**src/rtl/multicycle_control_if.sv**
```systemverilog
// Control bundle between the multicycle controller and the shared datapath.
// The controller side uses modport master; the datapath or test side uses modport slave.
interface multicycle_control_if;
    logic [5:0] op;
    logic       mem_ready;
    logic       iord;
    logic       memread;
    logic       memwrite;
    logic       irwrite;
    logic       pcwrite;
    logic       branch;
    logic       bne;
    logic [1:0] pcsrc;
    logic [1:0] aluop;
    logic       alusrca;
    logic [1:0] alusrcb;
    logic       regdst;
    logic       memtoreg;
    logic       regwrite;
    logic       illegal;
    logic [3:0] state;

    modport master (
        input  op, mem_ready,
        output iord, memread, memwrite, irwrite, pcwrite, branch, bne, pcsrc, aluop,
               alusrca, alusrcb, regdst, memtoreg, regwrite, illegal, state
    );

    modport slave (
        output op, mem_ready,
        input  iord, memread, memwrite, irwrite, pcwrite, branch, bne, pcsrc, aluop,
               alusrca, alusrcb, regdst, memtoreg, regwrite, illegal, state
    );
endinterface

```
**src/rtl/multicycle_control.sv**
```systemverilog
// Moore FSM sequencing MIPS instructions over 3-5 cycles on a shared datapath.
// Define MC_BNE_EN to decode op 6'b000101 into the BNE state.
module multicycle_control #(
    parameter logic [5:0] OP_LW   = 6'b100011,
    parameter logic [5:0] OP_SW   = 6'b101011,
    parameter logic [5:0] OP_R    = 6'b000000,
    parameter logic [5:0] OP_BEQ  = 6'b000100,
    parameter logic [5:0] OP_ADDI = 6'b001000,
    parameter logic [5:0] OP_J    = 6'b000010
) (
    input logic                   clk,
    input logic                   rst_n,
    multicycle_control_if.master  bus
);

`ifdef MC_BNE_EN
    localparam logic [5:0] OP_BNE = 6'b000101;
`endif

    typedef enum logic [3:0] {
        StFetch  = 4'd0,
        StDecode = 4'd1,
        StMemAdr = 4'd2,
        StMemRd  = 4'd3,
        StMemWb  = 4'd4,
        StMemWr  = 4'd5,
        StExec   = 4'd6,
        StAluWb  = 4'd7,
        StBeq    = 4'd8,
        StAddiEx = 4'd9,
        StAddiWb = 4'd10,
        StJump   = 4'd11,
        StBne    = 4'd12
    } state_e;

    state_e state_q, state_d;

    always_ff @(posedge clk or negedge rst_n) begin
        if (!rst_n) state_q <= StFetch;
        else        state_q <= state_d;
    end

    always_comb begin
        state_d      = StFetch;
        bus.iord     = 1'b0;
        bus.memread  = 1'b0;
        bus.memwrite = 1'b0;
        bus.irwrite  = 1'b0;
        bus.pcwrite  = 1'b0;
        bus.branch   = 1'b0;
        bus.bne      = 1'b0;
        bus.pcsrc    = 2'b00;
        bus.aluop    = 2'b00;
        bus.alusrca  = 1'b0;
        bus.alusrcb  = 2'b00;
        bus.regdst   = 1'b0;
        bus.memtoreg = 1'b0;
        bus.regwrite = 1'b0;
        bus.illegal  = 1'b0;

        case (state_q)
            StFetch: begin
                bus.memread = 1'b1;
                bus.alusrcb = 2'b01;
                // IR load and PC+4 commit only once the fetch actually returns
                bus.irwrite = bus.mem_ready;
                bus.pcwrite = bus.mem_ready;
                state_d     = bus.mem_ready ? StDecode : StFetch;
            end
            StDecode: begin
                bus.alusrcb = 2'b11;
                case (bus.op)
                    OP_LW, OP_SW: state_d = StMemAdr;
                    OP_R:         state_d = StExec;
                    OP_BEQ:       state_d = StBeq;
                    OP_ADDI:      state_d = StAddiEx;
                    OP_J:         state_d = StJump;
`ifdef MC_BNE_EN
                    OP_BNE:       state_d = StBne;
`endif
                    default: begin
                        bus.illegal = 1'b1;
                        state_d     = StFetch;
                    end
                endcase
            end
            StMemAdr: begin
                bus.alusrca = 1'b1;
                bus.alusrcb = 2'b10;
                state_d     = (bus.op == OP_SW) ? StMemWr : StMemRd;
            end
            StMemRd: begin
                bus.memread = 1'b1;
                bus.iord    = 1'b1;
                state_d     = bus.mem_ready ? StMemWb : StMemRd;
            end
            StMemWb: begin
                bus.regwrite = 1'b1;
                bus.memtoreg = 1'b1;
            end
            StMemWr: begin
                bus.memwrite = 1'b1;
                bus.iord     = 1'b1;
                state_d      = bus.mem_ready ? StFetch : StMemWr;
            end
            StExec: begin
                bus.alusrca = 1'b1;
                bus.aluop   = 2'b10;
                state_d     = StAluWb;
            end
            StAluWb: begin
                bus.regwrite = 1'b1;
                bus.regdst   = 1'b1;
            end
            StBeq: begin
                bus.alusrca = 1'b1;
                bus.aluop   = 2'b01;
                bus.pcsrc   = 2'b01;
                bus.branch  = 1'b1;
            end
            StAddiEx: begin
                bus.alusrca = 1'b1;
                bus.alusrcb = 2'b10;
                bus.aluop   = 2'b11;
                state_d     = StAddiWb;
            end
            StAddiWb: begin
                bus.regwrite = 1'b1;
            end
            StJump: begin
                bus.pcwrite = 1'b1;
                bus.pcsrc   = 2'b10;
            end
`ifdef MC_BNE_EN
            StBne: begin
                bus.alusrca = 1'b1;
                bus.aluop   = 2'b01;
                bus.pcsrc   = 2'b01;
                bus.bne     = 1'b1;
            end
`endif
            // Unused codes fall back to fetch
            default: state_d = StFetch;
        endcase
    end

    assign bus.state = state_q;

endmodule

```
**src/flat_wrapper.sv**
```systemverilog
// flat-port wrapper written by rule: the top's interface ports become plain ports
module multicycle_control_flat 
#(
    parameter logic [5:0] OP_LW   = 6'b100011,
    parameter logic [5:0] OP_SW   = 6'b101011,
    parameter logic [5:0] OP_R    = 6'b000000,
    parameter logic [5:0] OP_BEQ  = 6'b000100,
    parameter logic [5:0] OP_ADDI = 6'b001000,
    parameter logic [5:0] OP_J    = 6'b000010
)
  (clk, rst_n, bus_op, bus_mem_ready, bus_iord, bus_memread, bus_memwrite, bus_irwrite, bus_pcwrite, bus_branch, bus_bne, bus_pcsrc, bus_aluop, bus_alusrca, bus_alusrcb, bus_regdst, bus_memtoreg, bus_regwrite, bus_illegal, bus_state);
  multicycle_control_if bus_i ();
  input logic clk;
  input logic rst_n;
  input wire logic [$bits(bus_i.op)-1:0] bus_op;
  input wire logic [$bits(bus_i.mem_ready)-1:0] bus_mem_ready;
  output wire logic [$bits(bus_i.iord)-1:0] bus_iord;
  output wire logic [$bits(bus_i.memread)-1:0] bus_memread;
  output wire logic [$bits(bus_i.memwrite)-1:0] bus_memwrite;
  output wire logic [$bits(bus_i.irwrite)-1:0] bus_irwrite;
  output wire logic [$bits(bus_i.pcwrite)-1:0] bus_pcwrite;
  output wire logic [$bits(bus_i.branch)-1:0] bus_branch;
  output wire logic [$bits(bus_i.bne)-1:0] bus_bne;
  output wire logic [$bits(bus_i.pcsrc)-1:0] bus_pcsrc;
  output wire logic [$bits(bus_i.aluop)-1:0] bus_aluop;
  output wire logic [$bits(bus_i.alusrca)-1:0] bus_alusrca;
  output wire logic [$bits(bus_i.alusrcb)-1:0] bus_alusrcb;
  output wire logic [$bits(bus_i.regdst)-1:0] bus_regdst;
  output wire logic [$bits(bus_i.memtoreg)-1:0] bus_memtoreg;
  output wire logic [$bits(bus_i.regwrite)-1:0] bus_regwrite;
  output wire logic [$bits(bus_i.illegal)-1:0] bus_illegal;
  output wire logic [$bits(bus_i.state)-1:0] bus_state;
  assign bus_i.op = bus_op;
  assign bus_i.mem_ready = bus_mem_ready;
  assign bus_iord = bus_i.iord;
  assign bus_memread = bus_i.memread;
  assign bus_memwrite = bus_i.memwrite;
  assign bus_irwrite = bus_i.irwrite;
  assign bus_pcwrite = bus_i.pcwrite;
  assign bus_branch = bus_i.branch;
  assign bus_bne = bus_i.bne;
  assign bus_pcsrc = bus_i.pcsrc;
  assign bus_aluop = bus_i.aluop;
  assign bus_alusrca = bus_i.alusrca;
  assign bus_alusrcb = bus_i.alusrcb;
  assign bus_regdst = bus_i.regdst;
  assign bus_memtoreg = bus_i.memtoreg;
  assign bus_regwrite = bus_i.regwrite;
  assign bus_illegal = bus_i.illegal;
  assign bus_state = bus_i.state;
  multicycle_control #(.OP_LW(OP_LW), .OP_SW(OP_SW), .OP_R(OP_R), .OP_BEQ(OP_BEQ), .OP_ADDI(OP_ADDI), .OP_J(OP_J)) u_core (.clk(clk), .rst_n(rst_n), .bus(bus_i));
endmodule
```
**config.mk**
```make
export PLATFORM = asap7
export DESIGN_NAME = multicycle_control_flat
export DESIGN_NICKNAME = d
export VERILOG_FILES = /design/src/rtl/multicycle_control_if.sv /design/src/rtl/multicycle_control.sv /design/src/flat_wrapper.sv
export SDC_FILE = /design/constraint.sdc
export NUM_CORES = 1
export LEC_CHECK = 0
export BUFFER_PORTS_ARGS = -buffer_cell BUFx2_ASAP7_75t_R
export CAP_MARGIN = 30
export CORE_MARGIN = 1
export CORE_UTILIZATION = 50
export CORNER = TC
export CTS_BUF_LIST = BUFx4_ASAP7_75t_R BUFx8_ASAP7_75t_R
export DETAILED_ROUTE_END_ITERATION = 8
export GPL_TIMING_DRIVEN = 0
export PLACE_DENSITY_LB_ADDON = 0.08
export SETUP_SLACK_MARGIN = 5.0
export SYNTH_ARGS = -nofsm -noshare
export SYNTH_HDL_FRONTEND = slang
export SYNTH_SLANG_ARGS = --single-unit
```
**constraint.sdc**
```tcl
# times in ps, capacitances in fF
create_clock -name clk -period 460 [get_ports clk]
set_clock_uncertainty 20 [all_clocks]
set_input_delay 46 -clock clk [delete_from_list [all_inputs] [get_ports clk]]
set_output_delay 46 -clock clk [all_outputs]
set_load 0.5 [all_outputs]
```
==> flow_metrics.py, run 1 <==
metrics = {
    "cts": {
        "cts_root_buf": "BUFx4",
        "clk_path_buf_depth": 2,
        "cts_sinks": 4,
        "htree_levels": 1,
        "cts_setup_buffers": 0,
        "cts_buffers": 3,
        "cts.clk_slew.worst_paths_ps": 10,
        "cts_tree": "built",
        "clkLatencyLatePin_ps": 44,
    },
    "worst_setup_path": {
        "cp_max_fo": 10,
        "worstSetupPathType": "register to output port",
        "cpMaxStageDelayCell": "DFFASRHQNx1",
        "required_ps": 394,
        "startpoint": "u_core.bus.state[2]",
        "worst_path_largest_cell_delay_ps": 75,
        "worst-r2r-setup-slack_ps": 230,
        "cpMostUsedCell": "BUFx2",
        "cp_cell_sequence": "BUFx2, AND3x1, AND2x2, BUFx2, BUFx2",
        "rr_worst_depth": 4,
        "r2r-end": "u_core.bus.state[1]",
        "arrival_ps": 254,
        "r2r_start": "u_core.bus.state[1]",
        "worstSetupStartpointType": "register",
        "cp-end-kind": "output port",
        "endpoint": "bus_pcsrc[0]",
    },
    "synthesis": {
        "synth_top_area_share": 0.174,
        "yosysMostFrequentCell": "AND2x2",
        "yosys.area.top_type": "DFFASRHQNx1",
        "dominantRegCellSynth": "DFFASRHQNx1",
        "ys_seq_area_frac": 0.174,
        "synth.avg_cell_area_um2": 0.107,
        "synth_area_um2": 8.69,
        "syn-instance-count": 81,
        "postSynth.asyncResetShare": 1.00,
        "synth_cell_types": 30,
        "synth_seq_cells": 4,
        "ys_warn_count": 1,
        "synth.top_cells.by_count": "AND2x2, AND3x1, AO21x1, INVx1",
        "synth_area_leaders": "DFFASRHQNx1, AND2x2, AND3x1",
    },
    "route": {
        "drt-total-wl_um": 207,
        "via_count": 882,
        "drtIter0Drc": 23,
        "ant_nets": 0,
        "drc": 0,
        "drtPass1Iterations": 2,
        "drt-vias-per-instance": 5.96,
        "avgRoutedWirePerCell_um": 1.40,
    },
    "layout": {
        "fin_nets": 129,
        "largest_register_ffs": 4,
        "antennaDiodeCount": 0,
        "fillers": 105,
        "syn2layout_area_growth_pct": 41.1,
        "drive_gt1_frac": 0.551,
    },
    "timing": {
        "whs_ps": 6.73,
        "max_freq_mhz": 3120,
        "worst_slew_pin_slew_ps": 69.0,
        "final-setup-viol-count": 0,
        "finalMaxSlewViolations": 0,
        "timing.final.ws_setup_ps": 140,
        "hold_viol": 0,
        "post-route-period-util": 0.697,
        "finalSetupTns_ps": 0,
        "fin_crit_ps": 320,
        "timing.max_slew.rel_slack": 0.784,
        "grt_setup_unrepaired": "no",
    },
    "floorplanning": {
        "dieHeight_um": 6.17,
        "initial_core_util": 0.523,
        "die_area_um2": 38.0,
        "io_pins": 31,
        "row_count": 15,
        "dieWidth_um": 6.17,
        "coreArea_um2": 16.6,
    },
    "run_status": {
        "status": "complete, no violations",
    },
    "run": {
        "maxCapViolCount": 0,
    },
    "pwr": {
        "switchingPower_mw": 0.0478,
        "vdd_ir_drop_max_v": 0.00274,
        "totalPowerFinal_mw": 0.123,
        "power.share.clock": 0.128,
        "p_seq_frac": 0.149,
        "p_leak_nw": 11.7,
        "p_comb_frac": 0.723,
        "p_per_area_nw_per_um2": 9990,
        "p_int_mw": 0.0747,
        "p_sw_frac": 0.390,
    },
    "grt": {
        "grt_overflow_total": 0,
        "grtUsageTotal": 0.0719,
        "grt_first_pass_wirelength_um": 329,
        "grt_pass1_vias": 810,
        "grt_max_degree": 11,
    },
    "place": {
        "dpl.hpwl_um": 163,
        "post-place-ws_ps": 188,
        "gp_congestion": 0.492,
        "portBuffers": 29,
    },
    "worst_hold_path": {
        "hp-class": "primary input to asynchronous set/reset pin",
    },
}
[through the flow]
stage,area [um2],util,std cells
after global placement,11.8,0.711,143
after CTS,12.3,0.738,148
after floorplan,8.82,-,84
after detailed placement,11.8,0.711,143
final,12.3,0.738,148
after global routing,12.3,0.738,148
[critical path, delay by kind of cell (launching register included)]
family | cells | cell delay (ps)
flops | 1 | 75
simple gates | 2 | 58
buf+inv | 3 | 75
[routing by layer]
| layer | routed length (um) | track usage | part of all wire | vias to the layer above |
|---|---|---|---|---|
| M3 | 94 | 0.140 | 0.45 | 64 |
| M7 | 0 | 0 | 0 | - |
| M5 | 16 | 0.0492 | 0.077 | 0 |
| M4 | 27 | 0.0316 | 0.13 | 19 |
| M1 | - | - | - | 355 |
| M2 | 68 | 0.135 | 0.33 | 444 |
| M6 | 0 | 0 | 0 | 0 |
[final cells by class]
class,count,area [um2],share of cell area
buffer,6,0.539,0.0440
sequential,4,1.52,0.124
tie,5,0.219,0.0178
multi-input combinational,59,6.02,0.491
timing repair buffer,31,2.26,0.184
tap,30,0.875,0.0713
clock buffer,3,0.306,0.0250
inverter,10,0.525,0.0428
[logic make-up (layout without fill, tap and decap cells)]
kind of cell           Yosys count  count (layout)  synth area share
AND/OR/NAND/NOR                 41              41             0.445
buffers and inverters           16              50             0.122
AO/OA/AOI/OAI                   15              15             0.191
flip-flops                       4               4             0.174
XOR/XNOR                         3               3            0.0570
other                            2               5            0.0101
[worst min path at each step]
stage	start	to	depth (start not counted)
after detailed placement	rst_n	u_core.bus.state[2]	1
after CTS	rst_n	u_core.bus.state[0]	3
after floorplan	rst_n	u_core.bus.state[0]	0
after global placement	rst_n	u_core.bus.state[2]	1
after global routing	rst_n	u_core.bus.state[3]	3
final	rst_n	u_core.bus.state[0]	3
[power groups by stage]
stage	Combinational, mW	Sequential (mW)	Clock (mW)
final	0.0886	0.0183	0.0157
after global routing	0.0931	0.0187	0.0165
after CTS	0.0890	0.0183	0.0157
after detailed placement	0.0885	0.0185	0
after global placement	0.0882	0.0183	0
after floorplan	0.0614	0.0179	0
[repair_timing]
item,CTS,global route
endpoints found under the hold margin,4,0
endpoints found under the setup margin,0,0
resized for setup,0,0
hold buffers,2,0
[placed cells by master, fill, tap and decap left out]
cell type,n
AO221x1,2
AO21x1,6
AND3x2,1
XOR2x2,1
NAND3x1,1
BUFx2,34
AND5x1,1
AO22x1,1
AO32x1,2
OA211x2,3
AND2x2,12
OR5x1,1
XNOR2x2,1
BUFx3,2
DFFASRHQNx1,4
NOR2x1,4
AO32x2,1
INVx4,1
AND4x1,2
OR4x1,3
AND4x2,2
OR3x1,1
TIEHIx1,4
NAND2x1,3
INVx1,6
TIELOx1,1
BUFx6f,1
AND3x1,10
XNOR2x1,1
INVx2,3
BUFx4,3
Note: power is estimated with default switching activity, not from simulation.
==> inputs of run 2 (changes only) <==
--- a/config.mk
+++ b/config.mk
@@ -5,10 +5,11 @@
 export SDC_FILE = /design/constraint.sdc
 export NUM_CORES = 1
 export LEC_CHECK = 0
+export ABC_AREA = 1
 export BUFFER_PORTS_ARGS = -buffer_cell BUFx2_ASAP7_75t_R
 export CAP_MARGIN = 30
 export CORE_MARGIN = 1
-export CORE_UTILIZATION = 50
+export CORE_UTILIZATION = 47
 export CORNER = TC
 export CTS_BUF_LIST = BUFx4_ASAP7_75t_R BUFx8_ASAP7_75t_R
 export DETAILED_ROUTE_END_ITERATION = 8
==> constraint.sdc (replaced) <==
# times in ps, capacitances in fF
create_clock -name clk -period 290 [get_ports clk]
set_clock_uncertainty 20 [all_clocks]
set_input_delay 29 -clock clk [delete_from_list [all_inputs] [get_ports clk]]
set_output_delay 29 -clock clk [all_outputs]
set_load 0.5 [all_outputs]
==> run 2 against run 1 <==
  * Area after synthesis grew 29%
  * Largest cell class unchanged
  * Worst hold slack lost 3.6 ps
  * Critical path depth grew 1
  * Largest power group unchanged
  * Via count grew 0.11%
  * Core utilization shrank 0.41 points
  * Critical path type unchanged
==> flow_metrics.py, run 2 <==
metrics = {
    "run_status": {
        "status": "complete, no violations",
    },
    "timing": {
        "finalSetupTns_ps": 0,
        "finalMaxSlewViolations": 0,
        "max_freq_mhz": 3520,
        "worst_slew_pin_slew_ps": 52.4,
        "post-route-period-util": 0.979,
        "fin_crit_ps": 284,
        "timing.max_slew.rel_slack": 0.836,
        "grt_setup_unrepaired": "yes",
        "timing.final.ws_setup_ps": 6.02,
        "hold_viol": 0,
        "final-setup-viol-count": 0,
    },
    "floorplanning": {
        "dieHeight_um": 6.88,
        "io_pins": 31,
        "row_count": 17,
        "dieWidth_um": 6.88,
        "initial_core_util": 0.508,
        "coreArea_um2": 22.1,
        "die_area_um2": 47.4,
    },
    "layout": {
        "syn2layout_area_growth_pct": 44.3,
        "largest_register_ffs": 4,
        "final_common_cell": "BUFx2",
        "antennaDiodeCount": 0,
        "final_cell_mix": "BUFx2, NAND2x2, NOR2x1",
        "drive_gt1_frac": 0.606,
        "fin_nets": 153,
    },
    "route": {
        "via_count": 883,
        "drt-vias-per-instance": 5.02,
        "ant_nets": 0,
        "drc": 0,
        "avgRoutedWirePerCell_um": 1.14,
        "drt-total-wl_um": 200,
        "drtIter0Drc": 1,
        "drtPass1Iterations": 2,
    },
    "worst_setup_path": {
        "worstSetupStartpointType": "register",
        "cpMaxStageDelayCell": "DFFASRHQNx1",
        "worst_path_largest_cell_delay_ps": 57,
        "cp-end-kind": "output port",
        "worst-r2r-setup-slack_ps": 52,
        "r2r_start": "u_core.bus.state[3]",
        "arrival_ps": 235,
        "rr_worst_depth": 7,
        "r2r-end": "u_core.bus.state[1]",
        "cp_max_fo": 4,
        "worstSetupPathType": "register to output port",
        "required_ps": 241,
        "cp_cell_sequence": "BUFx12, BUFx6f, NOR2x2, AND2x2, OR3x1, BUFx2",
    },
    "grt": {
        "grt_first_pass_wirelength_um": 344,
        "grtUsageTotal": 0.0544,
        "grt_overflow_total": 0,
        "grt_max_degree": 8,
        "grt_pass1_vias": 850,
    },
    "synthesis": {
        "postSynth.asyncResetShare": 1.00,
        "ys_warn_count": 1,
        "synth_area_leaders": "DFFASRHQNx1, NAND2x2, NOR2x2",
        "synth_comb_area_leader": "simple AND/OR/NAND/NOR gates",
        "synth_cell_types": 26,
        "synth.top_cells.by_count": "NAND2x2, NOR2x1, NAND2x1",
        "synth.avg_cell_area_um2": 0.122,
        "synth_top_area_share": 0.135,
        "yosys.area.top_type": "DFFASRHQNx1",
        "synth_seq_cells": 4,
        "ys_seq_area_frac": 0.135,
        "synth_adder_area_share": 0,
        "synthXorXnorAreaFrac": 0,
        "syn-instance-count": 92,
        "synth-compound-area-share": 0.140,
        "synth_area_um2": 11.2,
        "synthSimpleGateAreaFrac": 0.585,
        "dominantRegCellSynth": "DFFASRHQNx1",
    },
    "place": {
        "portBuffers": 28,
        "gp_congestion": 0.477,
        "dpl.hpwl_um": 171,
        "post-place-ws_ps": 35.4,
    },
    "pwr": {
        "p_per_area_nw_per_um2": 14000,
        "p_leak_nw": 16.3,
        "vdd_ir_drop_max_v": 0.00607,
    },
    "cts": {
        "htree_levels": 1,
        "cts_buffers": 3,
        "cts_sinks": 4,
        "clk_path_buf_depth": 2,
        "clkLatencyLatePin_ps": 44,
        "cts.clk_slew.worst_paths_ps": 10,
        "cts_root_buf": "BUFx4",
        "cts_tree": "built",
    },
    "run": {
        "maxCapViolCount": 0,
    },
    "worst_hold_path": {
        "hp-class": "primary input to asynchronous set/reset pin",
    },
}
==> run 2: cell count changes after synthesis, sizes merged, moves of 4 or more <==
cell,before,now
NAND2,3,19
OAI21,0,7
NOR2,4,17
AND3,11,3
AND4,4,0
==> run 2: metrics by stage <==
step | total power, mW | util | std cells | hold slack (ps) | cell area, um2
2_1_floorplan | 0.138 | - | 95 | -12.2 | 11.3
3_3_place_gp | 0.174 | 0.652 | 157 | 3.67 | 14.4
3_5_place_dp | 0.175 | 0.652 | 157 | 3.93 | 14.4
4_1_cts | 0.218 | 0.710 | 171 | 2.99 | 15.7
5_1_grt | 0.237 | 0.734 | 176 | 3.25 | 16.2
6_report | 0.227 | 0.734 | 176 | 3.11 | 16.2
==> run 2: area by class of cell <==
cell class	instances	area, um2
flip-flops and latches	4	1.52
plain buffers	5	0.685
clock buffers	3	0.306
fillers	133	5.88
inverters	11	0.729
repair buffers	44	3.60
well taps	34	0.991
tie cells	5	0.219
multi-input cells	70	8.14
==> run 2: how the worst max path moves through the flow <==
| stage | to | slack [ps] | startpoint | depth (start not counted) |
|---|---|---|---|---|
| 2_1_floorplan | u_core.bus.state[1] | 64 | u_core.bus.state[2] | 5 |
| 3_3_place_gp | bus_illegal | 36 | u_core.bus.state[1] | 8 |
| 3_5_place_dp | bus_illegal | 35 | u_core.bus.state[1] | 8 |
| 4_1_cts | bus_regwrite | 5 | u_core.bus.state[3] | 6 |
| 5_1_grt | bus_illegal | 0.7 | u_core.bus.state[1] | 8 |
| 6_report | bus_regwrite | 6 | u_core.bus.state[3] | 6 |
==> run 2: layer usage <==
| layer | share of wire | up-vias | wire length [um] | track usage |
|---|---|---|---|---|
| M2 | 0.35 | 443 | 70 | 0.106 |
| M5 | 0.070 | 0 | 14 | 0.0377 |
| M3 | 0.53 | 46 | 105 | 0.108 |
| M4 | 0.050 | 18 | 10 | 0.0146 |
| M1 | - | 376 | - | - |
| M7 | 0 | - | 0 | 0 |
| M6 | 0 | 0 | 0 | 0 |
==> run 2: timing repair <==
item	4_1_cts	5_1_grt
gates resized for setup	2	1
setup buffers	8	5
setup endpoints to repair	4	8
endpoints found under the hold margin	4	0
pin swaps	2	3
hold buffers	3	0
==> run 2: cells by family after synthesis <==
kind of cell,after synthesis
buf+inv,16
flops,4
compound gates,14
other cells,2
simple gates,56
==> run 2: critical path, delay by kind of cell (launching register included) <==
| kind | cells | cell delay [ps] |
|---|---|---|
| flops | 1 | 57 |
| buf+inv | 3 | 66 |
| simple gates | 3 | 67 |
==> run 2: power breakdown <==
group          internal [mW]  total (mW)  switching, mW
Clock                 0.0183      0.0245        0.00613
Combinational         0.0903       0.179         0.0891
Sequential            0.0193      0.0229        0.00362
==> inputs of run 3 (changes only) <==
--- a/config.mk
+++ b/config.mk
@@ -13,8 +13,9 @@
 export CORNER = TC
 export CTS_BUF_LIST = BUFx4_ASAP7_75t_R BUFx8_ASAP7_75t_R
 export DETAILED_ROUTE_END_ITERATION = 8
-export GPL_TIMING_DRIVEN = 0
+export GPL_TIMING_DRIVEN = 1
 export PLACE_DENSITY_LB_ADDON = 0.08
+export RECOVER_POWER = 100
 export SETUP_SLACK_MARGIN = 5.0
 export SYNTH_ARGS = -nofsm -noshare
 export SYNTH_HDL_FRONTEND = slang
==> run 3 against run 2 <==
  * Register-to-register slack lost 4 ps
  * Highest routed layer unchanged
  * Largest power group unchanged
  * Cell count down 0.57%
  * Critical path type unchanged
  * Die area is the same
==> flow_metrics.py, run 3 (synthesis gave the netlist of run 2 again) <==
metrics = {
    "worst_setup_path": {
        "worst_path_largest_cell_delay_ps": 61,
        "cpMaxStageDelayCell": "DFFASRHQNx1",
        "required_ps": 241,
        "cp-end-kind": "output port",
        "worstSetupStartpointType": "register",
        "arrival_ps": 235,
        "cpMostUsedCell": "BUFx6f",
        "cp_cell_sequence": "BUFx6f, BUFx6f, NOR2x2, AND2x2, OR3x1, BUFx3",
        "worstSetupPathType": "register to output port",
        "cp_max_fo": 5,
    },
    "pwr": {
        "p_per_area_nw_per_um2": 14400,
        "p_leak_nw": 15.9,
        "totalPowerFinal_mw": 0.230,
        "p_comb_frac": 0.798,
        "power.share.clock": 0.106,
        "p_seq_frac": 0.095,
        "switchingPower_mw": 0.101,
        "vdd_ir_drop_max_v": 0.00627,
        "p_sw_frac": 0.437,
        "p_int_mw": 0.130,
    },
    "cts": {
        "cts_buffers": 3,
        "cts_root_buf": "BUFx4",
        "cts.clk_slew.worst_paths_ps": 10,
        "cts_tree": "built",
        "clkLatencyLatePin_ps": 44,
        "htree_levels": 1,
        "clk_path_buf_depth": 2,
        "cts_sinks": 4,
    },
    "layout": {
        "seqCellArea_um2": 1.52,
        "fillers": 124,
        "final_util": 0.726,
        "syn2layout_area_growth_pct": 42.9,
        "antennaDiodeCount": 0,
        "finalInstanceArea_um2": 16.0,
        "final_cell_mix": "BUFx2, NAND2x2, NOR2x1, BUFx3, NAND2x1",
        "drive_gt1_frac": 0.603,
        "multi_input_area_um2": 8.14,
        "final_common_cell": "BUFx2",
        "fin_nets": 152,
        "largest_register_ffs": 4,
    },
    "grt": {
        "grt_pass1_vias": 876,
        "grt_max_degree": 7,
        "grtUsageTotal": 0.0574,
        "grt_first_pass_wirelength_um": 360,
        "grt_overflow_total": 0,
    },
    "timing": {
        "max_freq_mhz": 3520,
        "fin_crit_ps": 284,
        "final-setup-viol-count": 0,
        "hold_viol": 0,
        "finalMaxSlewViolations": 0,
        "worst_slew_pin_slew_ps": 54.1,
        "post-route-period-util": 0.978,
        "grt_setup_unrepaired": "yes",
        "whs_ps": 5.12,
        "timing.max_slew.rel_slack": 0.831,
    },
    "floorplanning": {
        "dieWidth_um": 6.88,
        "io_pins": 31,
        "die_area_um2": 47.4,
        "initial_core_util": 0.508,
        "row_count": 17,
        "dieHeight_um": 6.88,
        "coreArea_um2": 22.1,
    },
    "route": {
        "drt-total-wl_um": 216,
        "via_count": 901,
        "drtPass1Iterations": 2,
        "drt-vias-per-instance": 5.15,
        "ant_nets": 0,
        "avgRoutedWirePerCell_um": 1.23,
        "drc": 0,
        "drtIter0Drc": 6,
    },
    "place": {
        "gp_congestion": 0.476,
        "placed_cell_area_um2": 13.9,
        "dpl.hpwl_um": 178,
        "portBuffers": 29,
    },
    "run_status": {
        "status": "complete, no violations",
    },
    "worst_hold_path": {
        "hp-class": "primary input to asynchronous set/reset pin",
    },
    "run": {
        "maxCapViolCount": 0,
    },
}
[run 3: cell count changes in the layout (fill, tap and decap cells not counted), sizes merged]
cell  change
BUF       -1
[run 3: final cells by class]
type                            instances  share of cell area
Multi-Input combinational cell         70               0.508
Sequential cell                         4              0.0946
Clock buffer                            3              0.0191
Timing Repair Buffer                   48               0.258
Inverter                               11              0.0455
Tap cell                               34              0.0619
Tie cell                                5              0.0136
[run 3: final timing paths]
check | startpoint | to | slack [ps] | cells past startpoint
max reg2reg | u_core.bus.state[1] | u_core.bus.state[0] | 48 | 8
max in group asynchronous | rst_n | u_core.bus.state[1] | 230 | 4
min in group clk | bus_mem_ready | u_core.bus.state[1] | 9 | 4
min reg2reg | u_core.bus.state[3] | u_core.bus.state[3] | 72 | 4
max | u_core.bus.state[1] | bus_regwrite | 6 | 6
min | rst_n | u_core.bus.state[0] | 5 | 4
[run 3: power by group through the flow]
stage	Clock (mW)	Sequential (mW)	Combinational, mW
2_1_floorplan	0	0.0271	0.111
3_3_place_gp	0	0.0317	0.135
3_5_place_dp	0	0.0319	0.136
4_1_cts	0.0245	0.0219	0.169
5_1_grt	0.0257	0.0221	0.192
6_report	0.0245	0.0219	0.184
[run 3: per-layer routing]
layer / GRT usage / vias to the layer above / wire length (um)
M1: - / 374 / -
M2: 0.113 / 458 / 77
M3: 0.109 / 48 / 107
M4: 0.0129 / 21 / 11
M5: 0.0473 / 0 / 19
M6: 0 / 0 / 0
M7: 0 / - / 0
[run 3: worst max-delay path, delay by kind of cell (launching register included)]
kind          cells  cell delay (ps)
buf+inv           3               61
flops             1               61
simple gates      3               67
[run 3: per-stage QoR]
| step | worst slack [ps] | std cells | TNS (ps) |
|---|---|---|---|
| 2_1_floorplan | 64.5 | 95 | 0 |
| 3_3_place_gp | 23.8 | 155 | 0 |
| 3_5_place_dp | 21.9 | 155 | 0 |
| 4_1_cts | 4.14 | 169 | 0 |
| 5_1_grt | -1.27 | 175 | -1.27 |
| 6_report | 6.27 | 175 | 0 |
[run 3: timing repair]
action,4_1_cts,5_1_grt
setup endpoints to repair,7,5
endpoints found under the hold margin,4,0
gates resized for setup,2,2
hold buffers,3,0
pin swaps,2,6
setup buffers,8,6
